`config.mk`:
```
export PLATFORM = asap7
export DESIGN_NAME = spi_testgen_param
export DESIGN_NICKNAME = d
export VERILOG_FILES = /design/src/rtl/spi_testgen_pkg.sv /design/src/rtl/spi_clkdiv.sv /design/src/rtl/spi_testgen_param.sv
export SDC_FILE = /design/constraint.sdc
export NUM_CORES = 1
export LEC_CHECK = 0
export BUFFER_PORTS_ARGS = -buffer_cell BUFx3_ASAP7_75t_R
export CORE_MARGIN = 3
export CORE_UTILIZATION = 60
export CORNER = WC
export DETAILED_ROUTE_END_ITERATION = 16
export PLACE_DENSITY = 0.84
export SETUP_SLACK_MARGIN = 10.0
export SYNTH_ARGS = -nofsm -noshare
export SYNTH_HDL_FRONTEND = slang
export SYNTH_SLANG_ARGS = --single-unit
```
`constraint.sdc`:
```
# times in ps, capacitances in fF
create_clock -name sys_clk -period 738 [get_ports sys_clk]
set_clock_uncertainty 5 [all_clocks]
set_input_delay 110.7 -clock sys_clk [delete_from_list [all_inputs] [get_ports sys_clk]]
set_output_delay 110.7 -clock sys_clk [all_outputs]
set_load 5 [all_outputs]
```
`src/rtl/spi_testgen_pkg.sv`:
```
// rtl/spi_testgen_pkg.sv - shared FSM states and default parameters for the SPI pattern generator
package spi_testgen_pkg;
    localparam int DEF_DIV    = 100;
    localparam int DEF_WORD_W = 16;
    localparam int DEF_N_TX   = 16;
    localparam int DEF_N_RX   = 4;
    localparam int DEF_LEAD   = 4;
    localparam int DEF_GAP    = 10;

    typedef enum logic [2:0] {
        ST_IDLE  = 3'd0,
        ST_LEAD  = 3'd1,
        ST_TX    = 3'd2,
        ST_GAP   = 3'd3,
        ST_RX    = 3'd4,
        ST_CHECK = 3'd5,
        ST_DONE  = 3'd6
    } state_e;

    function automatic int max2(input int a, input int b);
        return (a > b) ? a : b;
    endfunction
endpackage

```
`src/rtl/spi_clkdiv.sv`:
```
// rtl/spi_clkdiv.sv - spi_clk level plus one-cycle rise/fall strobes, held low while disabled
module spi_clkdiv #(
    parameter int DIV = 100
) (
    input  logic clk_i,
    input  logic rst_i,
    input  logic en_i,
    output logic clk_o,
    output logic rise_o,
    output logic fall_o
);
    localparam int CW = (DIV > 1) ? $clog2(DIV) : 1;
    localparam logic [CW-1:0] LAST = CW'(DIV - 1);

    logic [CW-1:0] cnt_q, cnt_d;
    logic          lvl_q, lvl_d;
    logic          tick;

    // Strobes fire in the cycle before the level flips, so they mark the edge itself.
    assign tick   = en_i && (cnt_q == LAST);
    assign rise_o = tick & ~lvl_q;
    assign fall_o = tick & lvl_q;
    assign clk_o  = lvl_q;

    always_comb begin
        cnt_d = cnt_q;
        lvl_d = lvl_q;
        if (!en_i) begin
            cnt_d = '0;
            lvl_d = 1'b0;
        end else if (tick) begin
            cnt_d = '0;
            lvl_d = ~lvl_q;
        end else begin
            cnt_d = cnt_q + 1'b1;
        end
    end

    always_ff @(posedge clk_i or posedge rst_i) begin
        if (rst_i) begin
            cnt_q <= '0;
            lvl_q <= 1'b0;
        end else begin
            cnt_q <= cnt_d;
            lvl_q <= lvl_d;
        end
    end
endmodule

```
`src/rtl/spi_testgen_param.sv`:
```
// rtl/spi_testgen_param.sv - SPI pattern generator: shifts out TX words, reads back and checks RX words
module spi_testgen_param
    import spi_testgen_pkg::*;
#(
    parameter int DIV    = DEF_DIV,
    parameter int WORD_W = DEF_WORD_W,
    parameter int N_TX   = DEF_N_TX,
    parameter int N_RX   = DEF_N_RX,
    parameter int LEAD   = DEF_LEAD,
    parameter int GAP    = DEF_GAP
) (
    input  logic                         sys_clk,
    input  logic                         rst,
    input  logic                         start,
    input  logic                         pat_we,
    input  logic [$clog2(N_TX+N_RX)-1:0] pat_addr,
    input  logic [WORD_W-1:0]            pat_wdata,
    input  logic                         spi_out,
    output logic                         spi_in,
    output logic                         spi_clk_out,
    output logic                         spi_en,
    output logic                         busy,
    output logic                         done,
    output logic                         led,
    output logic [$clog2(N_RX+1)-1:0]    err_cnt
);
    localparam int AW = $clog2(N_TX + N_RX);
    localparam int EW = $clog2(N_RX + 1);
    localparam int BW = (WORD_W > 1) ? $clog2(WORD_W) : 1;
    localparam int WW = $clog2(max2(N_TX, N_RX) + 1);
    localparam int CW = $clog2(max2(LEAD, GAP) + 1);
    localparam logic [BW-1:0] BIT_LAST = BW'(WORD_W - 1);
    localparam logic [WW-1:0] NTX_C    = WW'(N_TX);
    localparam logic [WW-1:0] NRX_C    = WW'(N_RX);
    localparam logic [CW-1:0] LEAD_C   = CW'(LEAD);
    localparam logic [CW-1:0] GAP_C    = CW'(GAP);
    localparam logic [EW-1:0] ERR_MAX  = EW'(N_RX);
    localparam logic [AW-1:0] RX_BASE  = AW'(N_TX);

    logic [WORD_W-1:0] pat_q [2**AW];

    state_e            state_q, state_d;
    logic [CW-1:0]     cnt_q, cnt_d;
    logic [BW-1:0]     bit_q, bit_d;
    logic [WW-1:0]     word_q, word_d;
    logic [WORD_W-1:0] tx_sh_q, tx_sh_d, rx_sh_q, rx_sh_d;
    logic              spi_in_q, spi_in_d, led_q, led_d, done_q, done_d;
    logic [EW-1:0]     err_q, err_d;
    logic              clk_lvl, clk_rise, clk_fall, tx_step;
    logic [AW-1:0]     tx_addr, rx_addr;
    logic [WORD_W-1:0] rx_word;

    spi_clkdiv #(.DIV(DIV)) u_clkdiv (
        .clk_i  (sys_clk),
        .rst_i  (rst),
        .en_i   (busy),
        .clk_o  (clk_lvl),
        .rise_o (clk_rise),
        .fall_o (clk_fall)
    );

    assign busy        = (state_q != ST_IDLE);
    assign spi_en      = !(state_q == ST_TX || state_q == ST_RX);
    assign spi_clk_out = clk_lvl & ~spi_en;
    assign spi_in      = spi_in_q;
    assign done        = done_q;
    assign led         = led_q;
    assign err_cnt     = err_q;
    assign tx_addr     = (word_q < NTX_C) ? AW'(word_q) : '0;
    assign rx_addr     = (word_q < NRX_C) ? RX_BASE + AW'(word_q) : RX_BASE;
    assign rx_word     = {rx_sh_q[WORD_W-2:0], spi_out};

    // Pattern memory survives reset so a board can be re-run without reloading.
    always_ff @(posedge sys_clk) begin
        if (pat_we && !busy) pat_q[pat_addr] <= pat_wdata;
    end

    // TX and RX windows open and close on falling edges so every rising edge the
    // target sees while enabled carries a settled bit.
    always_comb begin
        state_d  = state_q;
        cnt_d    = cnt_q;
        bit_d    = bit_q;
        word_d   = word_q;
        tx_sh_d  = tx_sh_q;
        rx_sh_d  = rx_sh_q;
        spi_in_d = spi_in_q;
        err_d    = err_q;
        led_d    = led_q;
        done_d   = 1'b0;
        tx_step  = 1'b0;
        case (state_q)
            ST_IDLE: if (start) begin
                state_d = ST_LEAD;
                err_d   = '0;
                cnt_d   = '0;
                bit_d   = '0;
                word_d  = '0;
            end
            ST_LEAD: begin
                if (clk_rise) cnt_d = cnt_q + 1'b1;
                if (clk_fall && cnt_q == LEAD_C) begin
                    state_d = ST_TX;
                    cnt_d   = '0;
                    tx_step = 1'b1;
                end
            end
            ST_TX: if (clk_fall) begin
                if (word_q == NTX_C) begin
                    state_d  = ST_GAP;
                    spi_in_d = 1'b0;
                    bit_d    = '0;
                    word_d   = '0;
                end else begin
                    tx_step = 1'b1;
                end
            end
            ST_GAP: begin
                if (clk_rise) cnt_d = cnt_q + 1'b1;
                if (clk_fall && cnt_q == GAP_C) begin
                    state_d = ST_RX;
                    cnt_d   = '0;
                end
            end
            ST_RX: begin
                if (clk_rise) begin
                    rx_sh_d = rx_word;
                    if (bit_q == BIT_LAST) begin
                        bit_d  = '0;
                        word_d = word_q + 1'b1;
                        if (rx_word != pat_q[rx_addr] && err_q != ERR_MAX) err_d = err_q + 1'b1;
                    end else begin
                        bit_d = bit_q + 1'b1;
                    end
                end
                if (clk_fall && word_q == NRX_C) begin
                    state_d = ST_CHECK;
                    bit_d   = '0;
                    word_d  = '0;
                end
            end
            ST_CHECK: begin
                led_d   = (err_q == '0);
                done_d  = 1'b1;
                state_d = ST_DONE;
            end
            ST_DONE: state_d = ST_IDLE;
            default: state_d = ST_IDLE;
        endcase

        if (tx_step) begin
            if (bit_q == '0) begin
                spi_in_d = pat_q[tx_addr][WORD_W-1];
                tx_sh_d  = pat_q[tx_addr] << 1;
            end else begin
                spi_in_d = tx_sh_q[WORD_W-1];
                tx_sh_d  = tx_sh_q << 1;
            end
            if (bit_q == BIT_LAST) begin
                bit_d  = '0;
                word_d = word_q + 1'b1;
            end else begin
                bit_d = bit_q + 1'b1;
            end
        end
    end

    always_ff @(posedge sys_clk or posedge rst) begin
        if (rst) begin
            state_q  <= ST_IDLE;
            cnt_q    <= '0;
            bit_q    <= '0;
            word_q   <= '0;
            tx_sh_q  <= '0;
            rx_sh_q  <= '0;
            spi_in_q <= 1'b0;
            err_q    <= '0;
            led_q    <= 1'b0;
            done_q   <= 1'b0;
        end else begin
            state_q  <= state_d;
            cnt_q    <= cnt_d;
            bit_q    <= bit_d;
            word_q   <= word_d;
            tx_sh_q  <= tx_sh_d;
            rx_sh_q  <= rx_sh_d;
            spi_in_q <= spi_in_d;
            err_q    <= err_d;
            led_q    <= led_d;
            done_q   <= done_d;
        end
    end
endmodule

```
Yosys cells after proc, flatten, opt, wreduce, memory -nomap -nowiden
Memories as Yosys holds them, arrays and structs flattened.
Index checks and enable logic that the tools add are counted.
{ "classes": {"n_eq_ne": 27, "n_reduce_logical": 25, "n_bitwise": 4, "muxes": 52, "magnitude_cmp": 2, "n_addsub": 6} }
{ "ops": {"columns": ["cell", "count"], "rows": [
  ["$mux 5", 10],
  ["$mux 4", 10],
  ["$mux 3", 10],
  ["$pmux 4 s3", 2],
  ["$pmux 3 s6", 1],
  ["$mux 16", 1],
  ["$ne 16x16->1", 1],
  ["$pmux 5 s3", 1],
  ["$mux 7", 2],
  ["$mux 1", 13],
  ["$ne 2x2->1 const B", 6],
  ["$reduce_and 5->1", 2],
  ["$ne 3x3->1 const B", 3],
  ["$add 4x1->4 const B", 2],
  ["$eq 4x4->1 const B", 2],
  ["$ne 2x1->1 const B", 4],
  ["$reduce_bool 2->1", 4],
  ["$add 7x1->7 const B", 1],
  ["$eq 7x7->1 const B", 1],
  ["$eq 3x2->1 const B", 2],
  ["$eq 3x3->1 const B", 2],
  ["$logic_and 1x1->1", 6],
  ["$logic_not 3->1", 2],
  ["$pmux 3 s2", 1],
  ["22 further kinds", 27]
]} }
{ "word_totals": {"word_cells": 129, "reg_bits": 61, "ram_bits": 512, "memories": 1} }
{ "mem_list": {"columns": ["name", "depth", "width", "rd", "rd_ports_with_merged_regs", "write_ports", "line_no", "text"], "rows": [
  ["pat_q", 32, 16, 2, 0, 1, "spi_testgen_param.sv:40", "logic [WORD_W-1:0] pat_q [2**AW];"]
]} }

Depth between registers and ports, before layout
Gate-level depths: netlist (run 1).
An unclocked memory read counts as a cell.
{ "depth": {"ltp_word": 9, "mapped_depth": 11} }

Modules after synthesis
Synthesis (run 1) repeated with hierarchy kept, for this count alone.
{ "unflattened": {"hier_cells": 2132, "hier_area_um2": 279.017} }
{ "by_module_without_submodules": {"columns": ["mod", "area_per_inst_um2", "seq_area_each_um2", "cells_per_inst", "instances"], "rows": [
  ["spi_testgen_param", 273.273, 113.024, 2094, 1],
  ["spi_clkdiv", 5.745, 3.033, 38, 1]
]} }

Worst setup path before layout (run 1)
No wires, ideal clock.
{ "synth_path": {"path_kind": "register -> register", "from": "reg word_q[3]", "to": "reg err_q[2] (netlist: err_cnt[2])", "setup_slack_ps": 158.3, "arrival_time_ps": 541.6, "stages_incl_launch_ff": 10, "setup_ps": 33.1, "period_less_slack_ps": 579.7, "path_cell_list": "DFFASRHQNx1 -> NAND2x2 -> BUFx3 -> OA31x2 -> OR4x1 -> AND4x1 -> AND5x1 -> AND4x2 -> OA211x2 -> OR3x2"} }
{ "synth_via": {"elab_chain_cells": 7, "word_cells_on_any_way": 8, "classes_between": "1 x add/sub; 1 x order compare; 2 x eq/ne; 1 x mux; 2 x reduce/logical; 1 x memory"} }
{ "synth_rtl": {"columns": ["element", "line_no", "text"], "rows": [
  ["from (decl)", "spi_testgen_param.sv:45", "logic [WW-1:0] word_q, word_d;"],
  ["from (signal assigned)", "spi_testgen_param.sv:184", "word_q <= word_d;"],
  ["$add 5x5->5 or $lt 5x3->1 (tied branches)", "spi_testgen_param.sv:70", "assign rx_addr = (word_q < NRX_C) ? RX_BASE + AW'(word_q) : RX_BASE;"],
  ["$mux 5 (*)", "spi_testgen_param.sv:70", null],
  ["$mem_v2 32x16 (*)", null, null],
  ["$ne 16x16->1 (*)", "spi_testgen_param.sv:131", "if (rx_word != pat_q[rx_addr] && err_q != ERR_MAX) err_d = err_q + 1'b1;"],
  ["$logic_and 1x1->1 (*)", "spi_testgen_param.sv:131", null],
  ["$ne 2x1->1 (no source line) (*)", null, null],
  ["$reduce_and 5->1 (no source line) (*)", null, null],
  ["to (signal assigned)", "spi_testgen_param.sv:188", "err_q <= err_d;"],
  ["to (decl)", "spi_testgen_param.sv:48", "logic [EW-1:0] err_q, err_d;"]
]} }
Every way passes the cells marked *; elsewhere a longest branch is shown, timed or not.
A chain may end at the register's enable or synchronous reset.

Worst setup path after layout (run 1)
{ "layout_path": {"from": "reg word_q[3]", "to": "reg err_q[1] (netlist: err_cnt[1])"} }
The elaborated chain is that of the path after synthesis.

==> results_dict.tcl, run 1 <==
set metrics [dict create \
    globalRouteTotalUtil 0.0853 \
    m3RoutedLength_um 2770 \
    slew_headroom 0.222 \
    timing.final.ws_setup_ps 78.7 \
    final_hold_viol_count 0 \
    power_density_nw_per_um2 6220 \
    detailedRoute.firstIterationViolations 534 \
    cell_rows 78 \
    critPathMaxStageDelay_ps 120 \
    cp_cell_sequence "AND2x4, BUFx5, AND4x1, OA211x2, OR4x1, AND5x1, AND4x2, OA211x2, AO21x2" \
    max_clock_freq_mhz 1520 \
    m4_wirelength_um 647 \
    max-cap-violations 0 \
    crit_type "reg2reg" \
    pin_count_of_the_biggest_net_entering_global_routing 74 \
    gr-total-overflow 0 \
    synth_cell_type_count 41 \
    initial_core_util 0.614 \
    io_buffers 34 \
    cts_max_path_bufs 3 \
    timing.final.crit_share 0.893 \
    netlist_top_cells_area "DFFHQNx1_ASAP7_75t_R (34%), AO21x1_ASAP7_75t_R (11%), NOR2x1_ASAP7_75t_R (9.1%)" \
    dieHeight_um 27.5 \
    route.detailed.wl_per_inst_um 2.51 \
    finalSetupViolCount 0 \
    yosys-top-cells-count "AO21x1_ASAP7_75t_R (338), DFFHQNx1_ASAP7_75t_R (320), NOR2x1_ASAP7_75t_R (288), NAND2x1_ASAP7_75t_R (184), BUFx2_ASAP7_75t_R (181)" \
    clock-sinks 380 \
    cp-end-kind "flip-flop" \
    layout.cell_area.non_filler_um2 288 \
    synth_largest_type_area_fraction 0.336 \
    timing.critical_path.required_ps 834 \
    cp_data_arrival_time_ps 755 \
    final_core_utilization 0.635 \
    worst-slew-pin-transition_ps 249 \
    post_synthesis_cell_count 2104 \
    cts_inserted_buffers 21 \
    slowest_stage "DFFASRHQNx1_ASAP7_75t_R" \
    standby_leakage_power_nw 3500 \
    synth-main-ff-cell "DFFHQNx1_ASAP7_75t_R" \
    post-cts-setup-buffers 0 \
    setup.reg_to_reg.worst_slack_ps 79 \
    synth.cell_area_um2 278 \
    path_max_fanout 27 \
    critical-path-top-delay-family "simple AND/OR/NAND/NOR gates" \
    overall_via_count_from_detail_route 18800 \
    dpl.cell_count 2207 \
    cts_tree "done" \
    drtPass1Iterations 4 \
    asyncSetResetFlopFracSynth 0.158 \
    cp_num_cells 9 \
    area_of_the_placeable_core_um2 453 \
    post_cts.resized_instances 0 \
    crit_path_end "err_cnt[1]" \
    post-synth-top-count-cell "AO21x1_ASAP7_75t_R" \
    placed_cell_areas_um2 279 \
    preCtsSetupSlack_ps 99.2 \
    drt-m2-wl_um 2110 \
    synth.ff_latch_count 380 \
    fin_nets 2100 \
    cts.hold.buffers_added 0 \
    clkTransAtPathRegs_ps 25 \
    power.ir.vdd_worst_v 0.00347 \
    number_of_global_route_vias_before_repair 16800 \
    die_w_um 27.5 \
    finish.cell_count_without_fillers 2245 \
    postRouteAntennaNets 0 \
    synth_area_per_cell_um2 0.132 \
    gpl.final_weighted_congestion 0.594 \
    timing.reg2reg.worst_path_depth 9 \
    die-area_um2 758 \
    r2r_start "word_q[3]" \
    regToRegEndpoint "err_cnt[1]" \
    postRouteWirelength_um 5640 \
    viasPerCell 8.39 \
    root_buffer "BUFx8_ASAP7_75t_R" \
    ys.warnings.count 1 \
    layout_min_cycle_time_ps 659 \
    hpwlAfterDp_um 3740 \
    timing.critical_path.from "word_q[3]" \
    insertion_delay_ps 135 \
    synth.largest_area_cell "DFFHQNx1_ASAP7_75t_R" \
    worstPathBufferInverterCount 1 \
    status "completed" \
    grt_setup_unrepaired "no" \
    area_growth_pct 3.46 \
    setup_total_negative_slack_ps 0 \
    final_layout_size_suffix_gt1_frac 0.205 \
    cts_h_tree_depth 1 \
    ioPinCount 35 \
    antenna-diode-count 0 \
    synth.yosys.seq_area_share 0.417 \
    crit_path_frequent_cell "OA211x2_ASAP7_75t_R" \
    worst_setup_path_start_kind "flip-flop" \
    maxSlewViolCount 0 \
    hold_class "in2reg" \
    grt_pass1_wl_um 8800 \
    drc 0 \
]
kinds of logic after synthesis:
kind of cell           Yosys count  synth area share
flip-flops                     380             0.417
other                            1          0.000157
XOR/XNOR                         4           0.00231
buffers and inverters          258            0.0621
AO/OA/AOI/OAI                  707             0.269
AND/OR/NAND/NOR                754             0.249
per-stage QoR:
step | hold WS [ps] | power [mW]
global placement | 77.0 | 1.43
global route | 6.34 | 1.84
finish | 10.7 | 1.79
floorplan | 74.0 | 1.38
CTS | 8.67 | 1.79
detailed placement | 81.8 | 1.44
state kept, by name, indices dropped and copies added, names as in the netlist:
register / flops
pat_q: 320
cnt_q: 4
u_clkdiv.cnt_q: 7
state_q: 3
word_q: 5
done: 1
err_cnt: 3
spi_in: 1
rx_sh_q: 15
u_clkdiv.clk_o: 1
bit_q: 4
tx_sh_q: 15
led: 1
final cells by class:
cell class / count / area [um2]
timing repair buffer: 82 / 7.70
multi-input combinational: 1465 / 145
tap: 156 / 4.55
clock inverter: 5 / 0.787
fill: 2164 / 165
clock buffer: 33 / 8.33
tie: 60 / 2.62
inverter: 64 / 2.93
sequential: 380 / 116
worst register-to-register path: cells and delay by family (launching register included):
family	cells	stage delay (ps)
AO/OA/AOI/OAI	3	122
buffers and inverters	1	75
flip-flops	1	120
AND/OR/NAND/NOR	5	304
power breakdown:
part           leakage (nW)  internal, mW  total (mW)  switching (mW)
combinational          2140         0.319       0.530           0.209
sequential             1180         0.774       0.905           0.130
clock                   186         0.188       0.355           0.167
total                  3500          1.28        1.79           0.505
worst min-delay path by stage:
stage,from,endpoint,slack (ps),cells after the start
global route,spi_out,rx_sh_q[0],6,2
global placement,led,led,77,1
CTS,spi_out,rx_sh_q[0],9,2
detailed placement,led,led,82,1
floorplan,led,led,74,1
finish,spi_out,rx_sh_q[0],11,2
cell usage in the layout (no fill, tap or decap), types with 38 or more instances in the layout:
cell type	instances
AND2x2_ASAP7_75t_R	67
AO21x1_ASAP7_75t_R	338
AO32x1_ASAP7_75t_R	51
BUFx3_ASAP7_75t_R	53
DFFASRHQNx1_ASAP7_75t_R	60
DFFHQNx1_ASAP7_75t_R	320
INVx1_ASAP7_75t_R	59
NAND2x1_ASAP7_75t_R	184
NOR2x1_ASAP7_75t_R	288
OA211x2_ASAP7_75t_R	45
OA21x2_ASAP7_75t_R	113
OAI21x1_ASAP7_75t_R	94
OR2x2_ASAP7_75t_R	44
OR3x1_ASAP7_75t_R	38
TIEHIx1_ASAP7_75t_R	60
per-layer routing:
metal / track usage / up-vias / share of wire
M5: 0.0111 / 0 / 0.019
M3: 0.176 / 1222 / 0.49
M1: - / 7137 / -
M2: 0.209 / 10400 / 0.37
M4: 0.0146 / 84 / 0.11
M6: 0 / 0 / 0
M7: 0 / - / 0
Note: power is estimated with default switching activity, not from simulation.
==> run 2, diff against run 1 <==
--- a/config.mk
+++ b/config.mk
@@ -5,6 +5,7 @@
 export SDC_FILE = /design/constraint.sdc
 export NUM_CORES = 1
 export LEC_CHECK = 0
+export ABC_AREA = 1
 export BUFFER_PORTS_ARGS = -buffer_cell BUFx3_ASAP7_75t_R
 export CORE_MARGIN = 3
 export CORE_UTILIZATION = 60
==> results_dict.tcl, run 2 <==
set metrics [dict create \
    cts_inserted_buffers 22 \
    grt_setup_unrepaired "no" \
    cp_data_arrival_time_ps 751 \
    route.detailed.wl_per_inst_um 2.34 \
    layout_min_cycle_time_ps 652 \
    gr-total-overflow 0 \
    hold_class "in2async" \
    synth_cell_type_count 35 \
    share_seq_of_total_power 0.496 \
    crit_type "reg2reg" \
    grt_pass1_wl_um 8740 \
    synth-main-ff-cell "DFFHQNx1_ASAP7_75t_R" \
    synth_largest_type_area_fraction 0.334 \
    fin_nets 2216 \
    largest_regs "pat_q (320), rx_sh_q (15), tx_sh_q (15)" \
    cp-end-kind "flip-flop" \
    synth_area_per_cell_um2 0.126 \
    status "completed" \
    overall_via_count_from_detail_route 18600 \
    final_hold_viol_count 0 \
    postRouteAntennaNets 0 \
    final_core_utilization 0.631 \
    die_w_um 27.6 \
    detailedRoute.firstIterationViolations 399 \
    drtPass1Iterations 4 \
    multi_input_comb_area_um2 143 \
    power.ir.vdd_worst_v 0.00318 \
    path_max_fanout 27 \
    p_int_mw 1.36 \
    timing.final.ws_setup_ps 86.0 \
    netSwitchingPower_uw 589 \
    viasPerCell 7.87 \
    asyncSetResetFlopFracSynth 0.158 \
    drc 0 \
    ys.warnings.count 1 \
    hpwlAfterDp_um 3630 \
    power.share.switching 0.301 \
    area_growth_pct 3.80 \
    max_clock_freq_mhz 1530 \
    power_density_nw_per_um2 6740 \
    cts.hold.buffers_added 1 \
    postRouteWirelength_um 5530 \
    setup.reg_to_reg.worst_slack_ps 86 \
    synth.cell_area_um2 279 \
    finish.cell_count_without_fillers 2364 \
    largest_register_ffs 320 \
    area_of_the_placeable_core_um2 460 \
    dpl.cell_count 2323 \
    worstPathBufferInverterCount 1 \
    clock-sinks 380 \
    maxSlewViolCount 0 \
    synth.ff_latch_count 380 \
    final_layout_size_suffix_gt1_frac 0.0789 \
    synth.yosys.seq_area_share 0.415 \
    timing.final.crit_share 0.884 \
    slowest_stage "DFFASRHQNx1_ASAP7_75t_R" \
    netlist_top_cells_area "DFFHQNx1_ASAP7_75t_R (33%), AO21x1_ASAP7_75t_R (22%), NOR2x1_ASAP7_75t_R (12%)" \
    layout.cells.most_common "AO21x1_ASAP7_75t_R" \
    globalRouteTotalUtil 0.0846 \
    post-synth-top-count-cell "AO21x1_ASAP7_75t_R" \
    clkTransAtPathRegs_ps 24 \
    ioPinCount 35 \
    clock_power_share 0.192 \
    reg_with_most_ffs "pat_q" \
    cp_cell_sequence "NAND2x2, BUFx5, NOR2x2, NAND2x1, NOR2x1, OAI21x1, AOI22x1, NAND2x1, NOR2x1, AOI21x1, OAI21x1, NAND2x1" \
    layout.area.seq_um2 116 \
    final_cell_mix "AO21x1_ASAP7_75t_R (713), NOR2x1_ASAP7_75t_R (389), DFFHQNx1_ASAP7_75t_R (320), INVx1_ASAP7_75t_R (133), NAND2x1_ASAP7_75t_R (93)" \
    finalSetupViolCount 0 \
    nFillCells 2217 \
    io_buffers 34 \
    antenna-diode-count 0 \
    cts_max_path_bufs 3 \
    timing.reg2reg.worst_path_depth 12 \
    root_buffer "BUFx8_ASAP7_75t_R" \
    initial_core_util 0.608 \
    dieHeight_um 27.6 \
    yosys-top-cells-count "AO21x1_ASAP7_75t_R (713), NOR2x1_ASAP7_75t_R (389), DFFHQNx1_ASAP7_75t_R (320), INVx1_ASAP7_75t_R (135), BUFx2_ASAP7_75t_R (124)" \
    standby_leakage_power_nw 3380 \
    number_of_global_route_vias_before_repair 17200 \
    critical-path-top-delay-family "simple AND/OR/NAND/NOR gates" \
    critPathMaxStageDelay_ps 143 \
    crit_path_frequent_cell "NAND2x1_ASAP7_75t_R" \
    die-area_um2 761 \
    cts_h_tree_depth 1 \
    setup_total_negative_slack_ps 0 \
    cts_tree "done" \
    preCtsSetupSlack_ps 91.2 \
    regToRegEndpoint "err_cnt[0]" \
    timing.critical_path.required_ps 837 \
    cell_rows 79 \
    worst_setup_path_start_kind "flip-flop" \
    worst-slew-pin-transition_ps 255 \
    r2r_start "word_q[3]" \
    combPwrFrac 0.312 \
    synth.largest_area_cell "DFFHQNx1_ASAP7_75t_R" \
    slew_headroom 0.204 \
    post-cts-setup-buffers 0 \
    gpl.final_weighted_congestion 0.572 \
    insertion_delay_ps 141 \
    pin_count_of_the_biggest_net_entering_global_routing 95 \
    post_synthesis_cell_count 2210 \
    post_cts.resized_instances 0 \
    max-cap-violations 0 \
]
==> run 2: stage by stage <==
step / area [um2] / total power, mW / hold slack [ps]
3_5_place_dp: 280 / 1.59 / 77.8
4_1_cts: 290 / 1.95 / 6.37
2_1_floorplan: 282 / 1.52 / 73.8
3_3_place_gp: 280 / 1.57 / 75.9
6_report: 290 / 1.96 / 9.20
5_1_grt: 290 / 2.02 / 4.81
==> run 2: area by class of cell <==
type                       count  area share
tie                           60     0.00905
tap                          158      0.0159
clock buffer                  33      0.0302
timing repair buffer          76      0.0257
sequential                   380       0.400
multi-input combinational   1511       0.492
clock inverter                 7     0.00543
inverter                     139      0.0214
==> run 2: cells by family (layout without fill, tap and decap cells) <==
| group | Yosys count | after routing | synth area share |
|---|---|---|---|
| buffers and inverters | 318 | 255 | 0.0736 |
| AO/OA/AOI/OAI | 877 | 877 | 0.293 |
| other | 1 | 60 | 0.000157 |
| flip-flops | 380 | 380 | 0.415 |
| XOR/XNOR | 4 | 4 | 0.00230 |
| AND/OR/NAND/NOR | 630 | 630 | 0.215 |
==> run 2: power groups by stage <==
stage / Combinational [mW] / Clock (mW) / Sequential [mW]
after CTS: 0.609 / 0.377 / 0.968
after floorplan: 0.559 / 0 / 0.965
after detailed placement: 0.605 / 0 / 0.983
after global routing: 0.644 / 0.391 / 0.981
after global placement: 0.594 / 0 / 0.979
final: 0.610 / 0.376 / 0.969
==> run 2: worst max-delay path by stage <==
stage,startpoint,end,slack (ps),depth (start not counted)
after global placement,word_q[3],err_cnt[1],94,12
final,word_q[3],err_cnt[0],86,12
after global routing,word_q[3],err_cnt[1],59,12
after detailed placement,word_q[3],err_cnt[0],91,12
after floorplan,word_q[4],err_cnt[0],187,14
after CTS,word_q[3],err_cnt[1],84,12
==> run 2: metal layers <==
| layer | GRT usage | vias up | wire length (um) |
|---|---|---|---|
| M7 | 0 | - | 0 |
| M6 | 0 | 0 | 0 |
| M5 | 0.0140 | 0 | 139 |
| M4 | 0.0129 | 87 | 621 |
| M3 | 0.176 | 1199 | 2710 |
| M2 | 0.205 | 10100 | 2050 |
| M1 | - | 7249 | - |
==> run 3, diff against run 2 <==
--- a/config.mk
+++ b/config.mk
@@ -11,7 +11,8 @@
 export CORE_UTILIZATION = 60
 export CORNER = WC
 export DETAILED_ROUTE_END_ITERATION = 16
-export PLACE_DENSITY = 0.84
+export GPL_ROUTABILITY_DRIVEN = 0
+export PLACE_DENSITY = 0.79
 export SETUP_SLACK_MARGIN = 10.0
 export SYNTH_ARGS = -nofsm -noshare
 export SYNTH_HDL_FRONTEND = slang
==> results_dict.tcl, run 3 (synthesized netlist as in run 2, its figures left out) <==
set metrics [dict create \
    status "completed" \
    hpwlAfterDp_um 3550 \
    cp_num_cells 15 \
    drc 0 \
    hold_class "in2reg" \
    overall_via_count_from_detail_route 18400 \
    detailedRoute.firstIterationViolations 476 \
    critPathMaxStageDelay_ps 132 \
    grt_setup_unrepaired "no" \
    postRouteAntennaNets 0 \
    globalRouteTotalUtil 0.0842 \
    finish.cell_count_without_fillers 2369 \
    layout.cells.most_common "AO21x1_ASAP7_75t_R" \
    area_growth_pct 3.67 \
    fin_nets 2221 \
    post-cts-setup-buffers 0 \
    layout_min_cycle_time_ps 666 \
    power.ir.vdd_worst_v 0.00405 \
    post_cts.resized_instances 0 \
    timing.final.crit_share 0.903 \
    finalSetupViolCount 0 \
    grt_pass1_wl_um 8690 \
    cell_rows 79 \
    clkTransAtPathRegs_ps 23 \
    viasPerCell 7.77 \
    max_clock_freq_mhz 1500 \
    cts_tree "done" \
    worst-slew-pin-transition_ps 265 \
    cp_cell_sequence "INVx3, NOR2x2, BUFx6f, BUFx3, NAND3x1, INVx1, NOR2x1, OAI21x1, NAND2x1, NAND2x1, NOR2x1, NAND2x1, OAI21x1, NAND3x1, NAND2x1" \
    worstPathBufferInverterCount 4 \
    path_max_fanout 25 \
    power_density_nw_per_um2 6730 \
    insertion_delay_ps 135 \
    crit_type "reg2reg" \
    gr-total-overflow 0 \
    postRouteWirelength_um 5530 \
    clock-sinks 380 \
    setup_total_negative_slack_ps 0 \
    timing.reg2reg.worst_path_depth 15 \
    area_of_the_placeable_core_um2 460 \
    slowest_stage "DFFASRHQNx1_ASAP7_75t_R" \
    worst_setup_path_start_kind "flip-flop" \
    critical-path-top-delay-family "simple AND/OR/NAND/NOR gates" \
    final_cell_mix "AO21x1_ASAP7_75t_R (713), NOR2x1_ASAP7_75t_R (389), DFFHQNx1_ASAP7_75t_R (320), INVx1_ASAP7_75t_R (133), NAND2x1_ASAP7_75t_R (93)" \
    largest_regs "pat_q (320), rx_sh_q (15), tx_sh_q (15)" \
    slew_headroom 0.173 \
    maxSlewViolCount 0 \
    crit_path_frequent_cell "NAND2x1_ASAP7_75t_R" \
    pin_count_of_the_biggest_net_entering_global_routing 88 \
    cts_inserted_buffers 22 \
    max-cap-violations 0 \
    cts_max_path_bufs 3 \
    standby_leakage_power_nw 3380 \
    drtPass1Iterations 4 \
    cts_h_tree_depth 1 \
    preCtsSetupSlack_ps 85.6 \
    io_buffers 34 \
    die_w_um 27.6 \
    dpl.cell_count 2329 \
    antenna-diode-count 0 \
    die-area_um2 761 \
    number_of_global_route_vias_before_repair 16900 \
    reg_with_most_ffs "pat_q" \
    cp_data_arrival_time_ps 759 \
    root_buffer "BUFx8_ASAP7_75t_R" \
    final_hold_viol_count 0 \
    timing.critical_path.required_ps 831 \
    final_layout_size_suffix_gt1_frac 0.0810 \
    hold_depth 2 \
    dieHeight_um 27.6 \
    cts.hold.buffers_added 0 \
    initial_core_util 0.608 \
    timing.final.ws_setup_ps 71.7 \
    route.detailed.wl_per_inst_um 2.33 \
    cp-end-kind "flip-flop" \
    largest_register_ffs 320 \
    ioPinCount 35 \
]
-- run 3: area by class of cell --
| cell class | count | area (um2) |
|---|---|---|
| clock inverter | 5 | 0.802 |
| clock buffer | 35 | 9.07 |
| multi-input combinational | 1511 | 143 |
| tie | 60 | 2.62 |
| fill | 2361 | 170 |
| timing repair buffer | 81 | 7.57 |
| sequential | 380 | 116 |
| inverter | 139 | 6.20 |
| tap | 158 | 4.61 |
-- run 3: layer usage --
metal / up-vias / routed length, um / track usage
M1: 7259 / - / -
M2: 10100 / 2100 / 0.203
M3: 995 / 2730 / 0.176
M4: 80 / 561 / 0.0117
M5: 2 / 142 / 0.0158
M6: 0 / 0 / 0
M7: - / 0 / 0
-- run 3: path summary, 6_finish.rpt --
| check | startpoint | endpoint | slack, ps |
|---|---|---|---|
| min in group asynchronous | rst | rx_sh_q[10] | 14 |
| worst max-delay path | word_q[4] | err_cnt[0] | 72 |
| worst min-delay path | spi_out | rx_sh_q[0] | 9 |
| worst min register to register | tx_sh_q[9] | tx_sh_q[9] | 77 |
| worst max register to register | word_q[4] | err_cnt[0] | 72 |
| max in group asynchronous | rst | tx_sh_q[14] | 553 |
-- run 3: worst reg2reg max path: cells and delay by family (launching register included) --
| kind | cells | stage delay (ps) |
|---|---|---|
| compound gates | 2 | 67 |
| simple gates | 9 | 225 |
| flops | 1 | 132 |
| buf+inv | 4 | 205 |
-- run 3: power by group --
part           leakage (nW)  total, mW  internal [mW]  switching, mW
clock network           204      0.374          0.204          0.170
registers              1170      0.966          0.820          0.145
logic                  2000      0.610          0.341          0.267
-- run 3: stage by stage --
stage | util | power [mW] | hold slack [ps] | instance area [um2]
global route | 0.630 | 2.01 | 3.15 | 290
detailed placement | 0.609 | 1.58 | 77.3 | 280
floorplan | - | 1.52 | 73.8 | 282
CTS | 0.630 | 1.95 | 5.24 | 290
finish | 0.630 | 1.95 | 8.92 | 290
global placement | 0.609 | 1.57 | 76.1 | 280
